File: src/rtl/load_queue.sv
// load_queue: in-order circular load queue issuing one load per cycle to MEM.
// Optional same-edge issue of an incoming load into an empty queue under LQ_BYPASS_EN.
`ifndef XLEN
`define XLEN 32
`endif
`ifndef ROB_TAG_LEN
`define ROB_TAG_LEN 5
`endif

module load_queue #(
    parameter int LQ_DEPTH = 4,
    parameter int CNT_W    = $clog2(LQ_DEPTH) + 1
) (
    input  logic                                  clock,
    input  logic                                  reset,
    input  logic [`XLEN+`ROB_TAG_LEN+2:0]         lb_packet_in,
    input  logic                                  alloc_enable,
    input  logic                                  pending_stores,
    input  logic                                  mem_busy,
    input  logic                                  flush,
    output logic [`XLEN+`ROB_TAG_LEN+2:0]         lb_packet_out,
    output logic                                  full,
    output logic                                  empty,
    output logic [CNT_W-1:0]                      count,
    output logic [`XLEN-1:0]                      load_address,
    output logic [`ROB_TAG_LEN-1:0]               load_rob_tag,
    output logic                                  read_mem
);
    localparam int PW    = `XLEN + `ROB_TAG_LEN + 3;
    localparam int IDX_W = $clog2(LQ_DEPTH);

    logic [PW-1:0]    entries [LQ_DEPTH];
    logic [IDX_W-1:0] head, tail;
    logic             alloc, issue, bypass, enq;

    assign full          = count == CNT_W'(LQ_DEPTH);
    assign empty         = count == '0;
    assign lb_packet_out = empty ? '0 : entries[head];
    assign alloc         = alloc_enable && lb_packet_in[PW-1] && !full;
    assign issue         = !empty && !pending_stores && !mem_busy;
`ifdef LQ_BYPASS_EN
    assign bypass        = empty && alloc && !pending_stores && !mem_busy;
`else
    assign bypass        = 1'b0;
`endif
    assign enq           = alloc && !bypass;

    // Full/empty come from count, so head==tail is unambiguous for the pointers.
    always_ff @(posedge clock or negedge reset) begin
        if (!reset) begin
            head         <= '0;
            tail         <= '0;
            count        <= '0;
            read_mem     <= 1'b0;
            load_address <= '0;
            load_rob_tag <= '0;
            for (int i = 0; i < LQ_DEPTH; i++) entries[i] <= '0;
        end else if (flush) begin
            head     <= '0;
            tail     <= '0;
            count    <= '0;
            read_mem <= 1'b0;
            for (int i = 0; i < LQ_DEPTH; i++) entries[i] <= '0;
        end else begin
            read_mem <= issue || bypass;
            if (issue) begin
                load_address  <= entries[head][PW-2 -: `XLEN];
                load_rob_tag  <= entries[head][`ROB_TAG_LEN+1:2];
                entries[head] <= '0;
                head          <= head + 1'b1;
            end
            if (bypass) begin
                load_address <= lb_packet_in[PW-2 -: `XLEN];
                load_rob_tag <= lb_packet_in[`ROB_TAG_LEN+1:2];
            end
            if (enq) begin
                entries[tail] <= lb_packet_in;
                tail          <= tail + 1'b1;
            end
            count <= count + CNT_W'(enq) - CNT_W'(issue);
        end
    end
endmodule

File: config.mk
export PLATFORM = asap7
export DESIGN_NAME = load_queue
export DESIGN_NICKNAME = d
export VERILOG_FILES = /design/src/rtl/load_queue.sv
export SDC_FILE = /design/constraint.sdc
export NUM_CORES = 1
export LEC_CHECK = 0
export BUFFER_PORTS_ARGS = -buffer_cell BUFx2_ASAP7_75t_R
export CORE_MARGIN = 1.2
export CORE_UTILIZATION = 54
export CORNER = BC
export CTS_CLUSTER_DIAMETER = 15
export DETAILED_ROUTE_END_ITERATION = 8
export PLACE_DENSITY_LB_ADDON = 0.1
export SLEW_MARGIN = 25
export SYNTH_ARGS = -nofsm -noshare
export SYNTH_HDL_FRONTEND = slang
export SYNTH_SLANG_ARGS = --single-unit
File: constraint.sdc
# times in ps, capacitances in fF
create_clock -name clock -period 210 [get_ports clock]
set_input_delay 0 -clock clock [delete_from_list [all_inputs] [get_ports clock]]
set_output_delay 0 -clock clock [all_outputs]
set_load 2 [all_outputs]
==> reports/metrics.csv, run 1 <==
stage,metric,value,unit
pwr,power_frac_comb,0.416,
timing,slew_violations,0,
pwr,p_sw_frac,0.347,
synthesis,syn_area,151,sq um
timing,worst_pin_slew,177,ps
layout,syn2layout_area_growth,36.0,%
placed_design,io_buffers,128,
critical_path,r2r_cells,9,
synthesis,yosysUniqueCellTypes,30,
timing,slew_headroom,0.447,
grt,grt_max_degree,44,
floorplan,coreArea,274,sq um
layout,nets,1602,
grt,grt-ovfl-total,0,
status,status,"finished, violations left",
timing,min_period,247,ps
floorplan,io_pins,129,
clocking,clk_pin_slew_worst_paths,12,ps
routing,wl_m4,551,microns
routing,drt_wl_total,3940,microns
floorplan,die_area,365,sq um
clocking,clk_path_buf_depth,3,
critical_path,cp.arrival,247,ps
synthesis,post-synth-top-area-fraction,0.516,
timing,period_share,1.18,
pwr,ir_worst_vdd,14.7,mV
synthesis,ys_seq_elements,205,
routing,wire_per_inst,2.33,microns
flow_run,maxCapViolations,0,
layout,fillers,1319,
clocking,cts_buffers,24,
synthesis,syn_avg_cell_area,0.159,sq um
clocking,cts.sinks,205,
critical_path,critPathRequiredTime,210,ps
timing,setup_violations,60,
floorplan,dieHeight,19.1,microns
critical_path,rrSetupSlack,-8,ps
synthesis,synth_commonest_cells,"205 x DFFASRHQNx1, 156 x OAI22x1, 127 x INVx1",
floorplan,initial_core_util,0.550,
placed_design,hpwl,2260,microns
synthesis,synth_ff_type,DFFASRHQNx1,
placed_design,place_ws,2.52,ps
pwr,power_density,21700,nW/um^2
synthesis,ys_warn_count,1,
critical_path,start_kind,flip-flop,
pwr,cellLeakagePower,108,nW
pwr,switching_power,1.54,mW
routing,wl_m3,2020,microns
routing,dr.pass1.iters,4,
synthesis,yosysMostFrequentCell,DFFASRHQNx1,
clocking,clock_latency,72,ps
layout,fin_cells,1692,
pwr,clock_power_share,0.287,
routing,vias_per_cell,7.22,
timing,clock.fmax,4050,MHz
critical_path,critPathKind,flip-flop to primary output,
grt,grtUsageTotal,0.126,
floorplan,die_x,19.1,microns
critical_path,critPathCaptureType,primary output,
synthesis,yosys.area.top_type,DFFASRHQNx1,
clocking,cts_root_buf,BUFx4,
layout,drive_gt1_frac,0.451,
synthesis,syn_inst,946,
routing,drtAntennaViolNets,0,
timing,rsz0062_at_grt,true,
layout,antenna_cells,0,
routing,drcViolationCount,0,
timing,finalSetupTns,-1174,ps
synthesis,synthArstFlopShare,1.00,
timing,skew,5.08,ps
pwr,internal-power,2.90,mW
routing,first_iter_violations,344,
placed_design,gp_congestion,0.589,
grt,grt_pass1_wl,5970,microns
routing,vias,12200,
pwr,p_total,4.44,mW
floorplan,fp-row-count,61,
critical_path,r2r_start,count[1],
pwr,pwr-share-seq,0.297,
layout,final_cell_area,205,sq um
routing,drt-m2-wl,1280,microns
placed_design,placed_area,172,sq um
synthesis,yosysSeqAreaShare,0.516,
critical_path,r2r_end,count[2],
clocking,cts_tree,built,
critical_path,cp_max_fo,25,
synthesis,synthTopCellsByArea,"DFFASRHQNx1 52%, OAI22x1 15%, NAND2x1 7.3%",
placed_design,place_inst,1376,
status,violations,setup timing,
worst_hold_path,hp-class,input pin to async pin,
grt,grt_pass1_vias,11000,
clocking,h-tree-depth,1,
timing,finalHoldViolCount,0,
timing,layout_setup_ws,-36.8,ps
## registers in the layout, summed over array words and instances (netlist names)
signal	count
entries	160
load_address	32
load_rob_tag	5
count	3
head	2
tail	2
read_mem	1
## layout by cell type, fill, tap and decap left out, types with 39 or more instances in the layout
master and n:
BUFx2 337, BUFx3 69, DFFASRHQNx1 205, INVx1 126, NAND2x1 109, OA211x2 82
OA21x2 84, OAI22x1 156, OR3x1 39, TIEHIx1 205
## worst max-delay path, cell delays in order (launching register included)
cell         delay (ps)
DFFASRHQNx1          47
BUFx6f               20
BUFx24               21
NAND2x1              17
OA211x2              23
OA21x2               16
BUFx3                13
## logic make-up after synthesis
| logic type | after synthesis | share of synthesized area |
|---|---|---|
| DFF | 205 | 0.516 |
| AOI/OAI and AO/OA | 335 | 0.283 |
| and+or+nand+nor | 191 | 0.113 |
| xor gates and xnor gates | 3 | 0.00319 |
| other | 1 | 0.000290 |
| adders and majority gates | 1 | 0.00135 |
| buffers and inverters | 210 | 0.0837 |
## worst max-delay path by stage
| stage | from | slack [ps] | end | depth (start not counted) |
|---|---|---|---|---|
| 2_1_floorplan | count[1] | -6 | count[2] | 9 |
| 3_3_place_gp | count[1] | 5 | entries[114] | 6 |
| 3_5_place_dp | count[1] | 3 | entries[114] | 6 |
| 4_1_cts | head[0] | -27 | lb_packet_out[12] | 7 |
| 5_1_grt | head[0] | -47 | lb_packet_out[31] | 6 |
| 6_report | head[0] | -37 | lb_packet_out[29] | 6 |
## power groups by stage
stage	Combinational (mW)	Sequential, mW	Clock, mW
after floorplan	1.14	1.33	0
final	1.85	1.32	1.28
after detailed placement	1.55	1.34	0
after global placement	1.54	1.34	0
after CTS	1.77	1.32	1.27
after global routing	1.92	1.33	1.32
## what timing repair did
item                       4_1_cts  5_1_grt
gates resized for setup         59       56
hold endpoints to repair       350        4
setup endpoints to repair       52      116
pin swaps                       17       50
hold buffers                   231        1
gates cloned                    13        9
setup buffers                    5       21
## metrics by stage
step / utilization / hold WS (ps)
after floorplan: - / -16.9
after global placement: 0.630 / 12.3
after detailed placement: 0.630 / 12.2
after CTS: 0.730 / 0.821
after global routing: 0.748 / 6.51
final: 0.748 / 6.64
## layout make-up
class,count,area [sq um],area share
well taps,122,3.56,0.0174
flip-flops and latches,205,77.7,0.379
repair buffers,460,41.3,0.202
clock buffers,41,6.30,0.0307
tie cells,205,8.97,0.0438
inverters,129,5.70,0.0278
multi-input cells,530,61.3,0.299
## metal layers
metal	vias up	track usage
M2	6776	0.297
M1	4282	-
M6	0	0
M5	2	0.0227
M3	1047	0.269
M7	-	0
M4	111	0.0290
Note: power is estimated with default switching activity, not from simulation.
==> run 2, diff against run 1 <==
--- a/config.mk
+++ b/config.mk
@@ -11,7 +11,7 @@
 export CORNER = BC
 export CTS_CLUSTER_DIAMETER = 15
 export DETAILED_ROUTE_END_ITERATION = 8
-export PLACE_DENSITY_LB_ADDON = 0.1
+export PLACE_DENSITY = 0.79
 export SLEW_MARGIN = 25
 export SYNTH_ARGS = -nofsm -noshare
 export SYNTH_HDL_FRONTEND = slang
==> reports/metrics.csv, run 2 (synthesis gave the netlist of run 1 again) <==
stage,metric,value,unit
grt,grt_use_m2,0.284,
timing,clock.fmax,4160,MHz
critical_path,crit_chain,BUFx6f -> BUFx10 -> NAND2x1 -> OA211x2 -> OA21x2 -> BUFx2,
layout,seqCellArea,77.7,sq um
grt,grtUsageTotal,0.122,
clocking,clk_path_buf_depth,3,
layout,largest_reg_flops,160,
pwr,power_density,22000,nW/um^2
layout,fillers,1236,
grt,grtUsagem4,0.0250,
placed_design,place_inst,1378,
clocking,clk_pin_slew_worst_paths,13,ps
floorplan,die_area,365,sq um
floorplan,coreArea,274,sq um
critical_path,cp_max_fo,34,
routing,dr.pass1.iters,4,
placed_design,io_buffers,128,
flow_run,maxCapViolations,0,
critical_path,cp_slowest_cell,DFFASRHQNx1,
layout,layout.cells.most_common,BUFx2,
clocking,h-tree-depth,1,
timing,worst_pin_slew,148,ps
clocking,cts_root_buf,BUFx4,
timing,hold_ws,3.87,ps
floorplan,die_x,19.1,microns
floorplan,fp-row-count,61,
routing,drt_wl_total,3710,microns
grt,grt_pass1_vias,11200,
layout,utilization,0.735,
clocking,cts_buffers,24,
layout,multiInputGateArea,60.9,sq um
grt,top_usage_layer,M2,
timing,rsz0062_at_grt,true,
critical_path,critPathRequiredTime,210,ps
status,violations,setup timing,
floorplan,initial_core_util,0.550,
critical_path,critPathCaptureType,primary output,
placed_design,gp_congestion,0.576,
critical_path,slowest_delay,46,ps
timing,period_share,1.14,
layout,final_cell_mix,"346 x BUFx2, 205 x DFFASRHQNx1, 205 x TIEHIx1",
floorplan,io_pins,129,
layout,antenna_cells,0,
layout,drive_gt1_frac,0.442,
grt,grt-ovfl-total,0,
clocking,cts_tree,built,
critical_path,cp.arrival,240,ps
floorplan,dieHeight,19.1,microns
routing,vias,11900,
grt,grt_pass1_wl,5840,microns
layout,top_register,entries,
layout,fin_cells,1677,
grt,use_m3,0.266,
pwr,ir_worst_vdd,12.3,mV
timing,layout_setup_ws,-30.4,ps
routing,first_iter_violations,354,
layout,syn2layout_area_growth,33.6,%
timing,slew_headroom,0.538,
routing,wire_per_inst,2.21,microns
placed_design,place_ws,2.68,ps
timing,slew_violations,0,
layout,largestRegisters,"entries: 160 flops, load_address: 32 flops, load_rob_tag: 5 flops",
placed_design,hpwl,2290,microns
critical_path,critPathKind,flip-flop to primary output,
clocking,cts.sinks,205,
status,status,"finished, violations left",
clocking,clock_latency,72,ps
layout,nets,1584,
pwr,cellLeakagePower,102,nW
routing,drcViolationCount,0,
routing,drtAntennaViolNets,0,
timing,min_period,240,ps
grt,grt_max_degree,42,
critical_path,start_kind,flip-flop,
timing,skew,5.97,ps
timing,setup_violations,41,
worst_hold_path,hp-class,input pin to async pin,
timing,finalHoldViolCount,0,
routing,vias_per_cell,7.09,
## run 2: cell count changes in the layout (fill, tap and decap cells not counted), sizes merged
cell	change
INV	+1
BUF	-16
## run 2: worst paths after layout
path	depth (start not counted)	endpoint	from	slack, ps
setup / recovery	6	lb_packet_out[37]	head[0]	-30
hold / removal	6	entries[151]	reset	4
setup reg to reg	7	count[2]	count[0]	-0.5
hold reg to reg	1	entries[1]	entries[1]	39
max in group asynchronous	6	entries[122]	reset	124
min in group clock	8	entries[76]	lb_packet_in[36]	7
## run 2: final cells by class
type / count / share of cell area
Inverter: 129 / 0.0283
Tie cell: 205 / 0.0445
Multi-Input combinational cell: 530 / 0.303
Clock inverter: 1 / 0.000507
Tap cell: 122 / 0.0177
Sequential cell: 205 / 0.386
Timing Repair Buffer: 442 / 0.187
Clock buffer: 43 / 0.0331
## run 2: what timing repair did
item	in CTS	in global routing
setup buffers	7	4
endpoints found under the setup margin	50	120
pin swaps	16	12
resized for setup	39	20
hold buffers	238	0
hold endpoints to repair	366	0
gates cloned	6	1
## run 2: where the power goes
group / total [mW] / internal, mW / switching, mW
Sequential: 1.32 / 1.23 / 0.0906
Clock: 1.34 / 0.802 / 0.534
Combinational: 1.77 / 0.862 / 0.907
Total: 4.43 / 2.90 / 1.53
## run 2: per-layer routing
metal	part of all wire	wire length, microns
M3	0.52	1930
M7	0	0
M2	0.31	1160
M6	0	0
M4	0.14	524
M5	0.026	97
## run 2: through the flow
step	total power, mW	instance area (sq um)	setup TNS, ps
6_report	4.43	201	-1097
4_1_cts	4.39	200	-935
2_1_floorplan	2.47	160	-5.85
3_3_place_gp	2.89	173	0
5_1_grt	4.56	201	-1364
3_5_place_dp	2.90	173	0
## run 2: critical path: cells and delay by family, from the launching register on
| family | cells | cell delay (ps) |
|---|---|---|
| compound gates | 2 | 39 |
| flops | 1 | 46 |
| buf+inv | 3 | 58 |
| simple gates | 1 | 15 |
==> run 3, diff against run 2 <==
--- a/config.mk
+++ b/config.mk
@@ -6,7 +6,7 @@
 export NUM_CORES = 1
 export LEC_CHECK = 0
 export BUFFER_PORTS_ARGS = -buffer_cell BUFx2_ASAP7_75t_R
-export CORE_MARGIN = 1.2
+export CORE_MARGIN = 1
 export CORE_UTILIZATION = 54
 export CORNER = BC
 export CTS_CLUSTER_DIAMETER = 15
==> reports/metrics.csv, run 3 (synthesis gave the netlist of run 1 again) <==
stage,metric,value,unit
status,status,"finished, violations left",
status,violations,setup timing,
critical_path,start_kind,flip-flop,
critical_path,critPathCaptureType,primary output,
layout,final_cell_mix,"335 x BUFx2, 205 x DFFASRHQNx1, 205 x TIEHIx1",
layout,antenna_cells,0,
pwr,cellLeakagePower,105,nW
grt,grt-ovfl-total,0,
timing,setup_violations,91,
critical_path,r2r_cells,9,
layout,fin_cells,1684,
layout,largest_reg_flops,160,
clocking,h-tree-depth,1,
grt,grtUsageTotal,0.129,
critical_path,cp.arrival,246,ps
routing,vias,12400,
flow_run,maxCapViolations,0,
clocking,cts_root_buf,BUFx4,
timing,worst_pin_slew,157,ps
floorplan,initial_core_util,0.550,
timing,min_period,246,ps
floorplan,dieHeight,18.7,microns
routing,wl_m3,2000,microns
timing,finalSetupTns,-1262,ps
floorplan,fp-row-count,61,
timing,finalHoldViolCount,0,
timing,hold_ws,1.18,ps
placed_design,hpwl,2270,microns
routing,drt_wl_total,3860,microns
critical_path,critPathRequiredTime,210,ps
layout,layout.cells.most_common,BUFx2,
routing,first_iter_violations,281,
pwr,ir_worst_vdd,11.9,mV
grt,grt_max_degree,49,
placed_design,gp_congestion,0.564,
timing,period_share,1.17,
clocking,cts_tree,built,
routing,drtAntennaViolNets,0,
layout,nets,1594,
routing,drt-m2-wl,1150,microns
timing,slew_violations,0,
critical_path,cp_max_fo,29,
clocking,cts_buffers,24,
routing,wl_m4,600,microns
critical_path,r2r_end,count[2],
routing,vias_per_cell,7.35,
pwr,power_density,21500,nW/um^2
floorplan,coreArea,274,sq um
layout,drive_gt1_frac,0.459,
critical_path,rrSetupSlack,-7,ps
layout,syn2layout_area_growth,35.3,%
clocking,clk_pin_slew_worst_paths,12,ps
worst_hold_path,min_to,entries[39],
grt,grt_pass1_vias,11200,
placed_design,place_inst,1373,
floorplan,die_x,18.7,microns
critical_path,startpoint,head[1],
worst_hold_path,hp-class,input pin to flip-flop,
routing,wire_per_inst,2.29,microns
critical_path,r2r_start,count[1],
layout,fillers,1174,
timing,layout_setup_ws,-36.1,ps
clocking,cts.sinks,205,
routing,dr.pass1.iters,4,
placed_design,io_buffers,128,
layout,top_register,entries,
routing,drcViolationCount,0,
floorplan,io_pins,129,
clocking,clock_latency,71,ps
timing,clock.fmax,4060,MHz
layout,largestRegisters,"entries: 160 flops, load_address: 32 flops, load_rob_tag: 5 flops",
clocking,clk_path_buf_depth,3,
worst_hold_path,hold_start,flush,
timing,skew,4.39,ps
worst_hold_path,hold_path_depth,6,
floorplan,die_area,350,sq um
critical_path,critPathKind,flip-flop to primary output,
timing,rsz0062_at_grt,true,
grt,grt_pass1_wl,5830,microns
timing,slew_headroom,0.508,
run 3: worst max-delay path by stage:
stage | end | slack, ps | cells after the start
detailed placement | entries[76] | 3 | 6
global route | lb_packet_out[7] | -36 | 5
global placement | count[2] | 6 | 8
finish | lb_packet_out[7] | -36 | 5
CTS | lb_packet_out[38] | -26 | 6
floorplan | count[2] | -6 | 9
run 3: cell type report:
cell class                      count  area, sq um  area share
Multi-Input combinational cell    530         62.1       0.305
Inverter                          129         5.76      0.0283
Tap cell                          122         3.56      0.0175
Sequential cell                   205         77.7       0.381
Clock buffer                       40         5.72      0.0280
Tie cell                          205         8.97      0.0440
Timing Repair Buffer              452         39.9       0.196
Clock inverter                      1        0.102    0.000501
run 3: metrics by stage:
stage	instance area [sq um]	power, mW	utilization	setup WS (ps)
6_report	204	4.38	0.744	-36.1
5_1_grt	204	4.50	0.744	-35.7
4_1_cts	198	4.23	0.724	-26.2
3_5_place_dp	172	2.87	0.628	2.99
3_3_place_gp	172	2.86	0.628	6.45
2_1_floorplan	160	2.47	-	-5.85
run 3: per-layer routing:
metal,up-vias,global-route usage,share of wire
M4,121,0.0278,0.16
M1,4266,-,-
M7,-,0,0
M3,1230,0.282,0.52
M5,0,0.0264,0.029
M2,6758,0.297,0.30
M6,0,0,0
run 3: worst max-delay path, cell delays in order, from the launching register on:
cell	delay [ps]
DFFASRHQNx1	52
INVx2	13
BUFx6f	19
OA211x2	43
OA21x2	19
BUFx3	14
run 3: where the power goes:
part / switching [mW] / internal (mW)
clock network: 0.520 / 0.672
registers: 0.0890 / 1.23
logic: 0.940 / 0.927
total: 1.55 / 2.83
run 3: what timing repair did:
item                                    CTS  global route
cloned                                    9            10
endpoints found under the setup margin   67           159
gates resized for setup                  64            84
pin swaps                                16            61
setup buffers                             8            20
endpoints found under the hold margin   372             1
hold buffers                            224             1
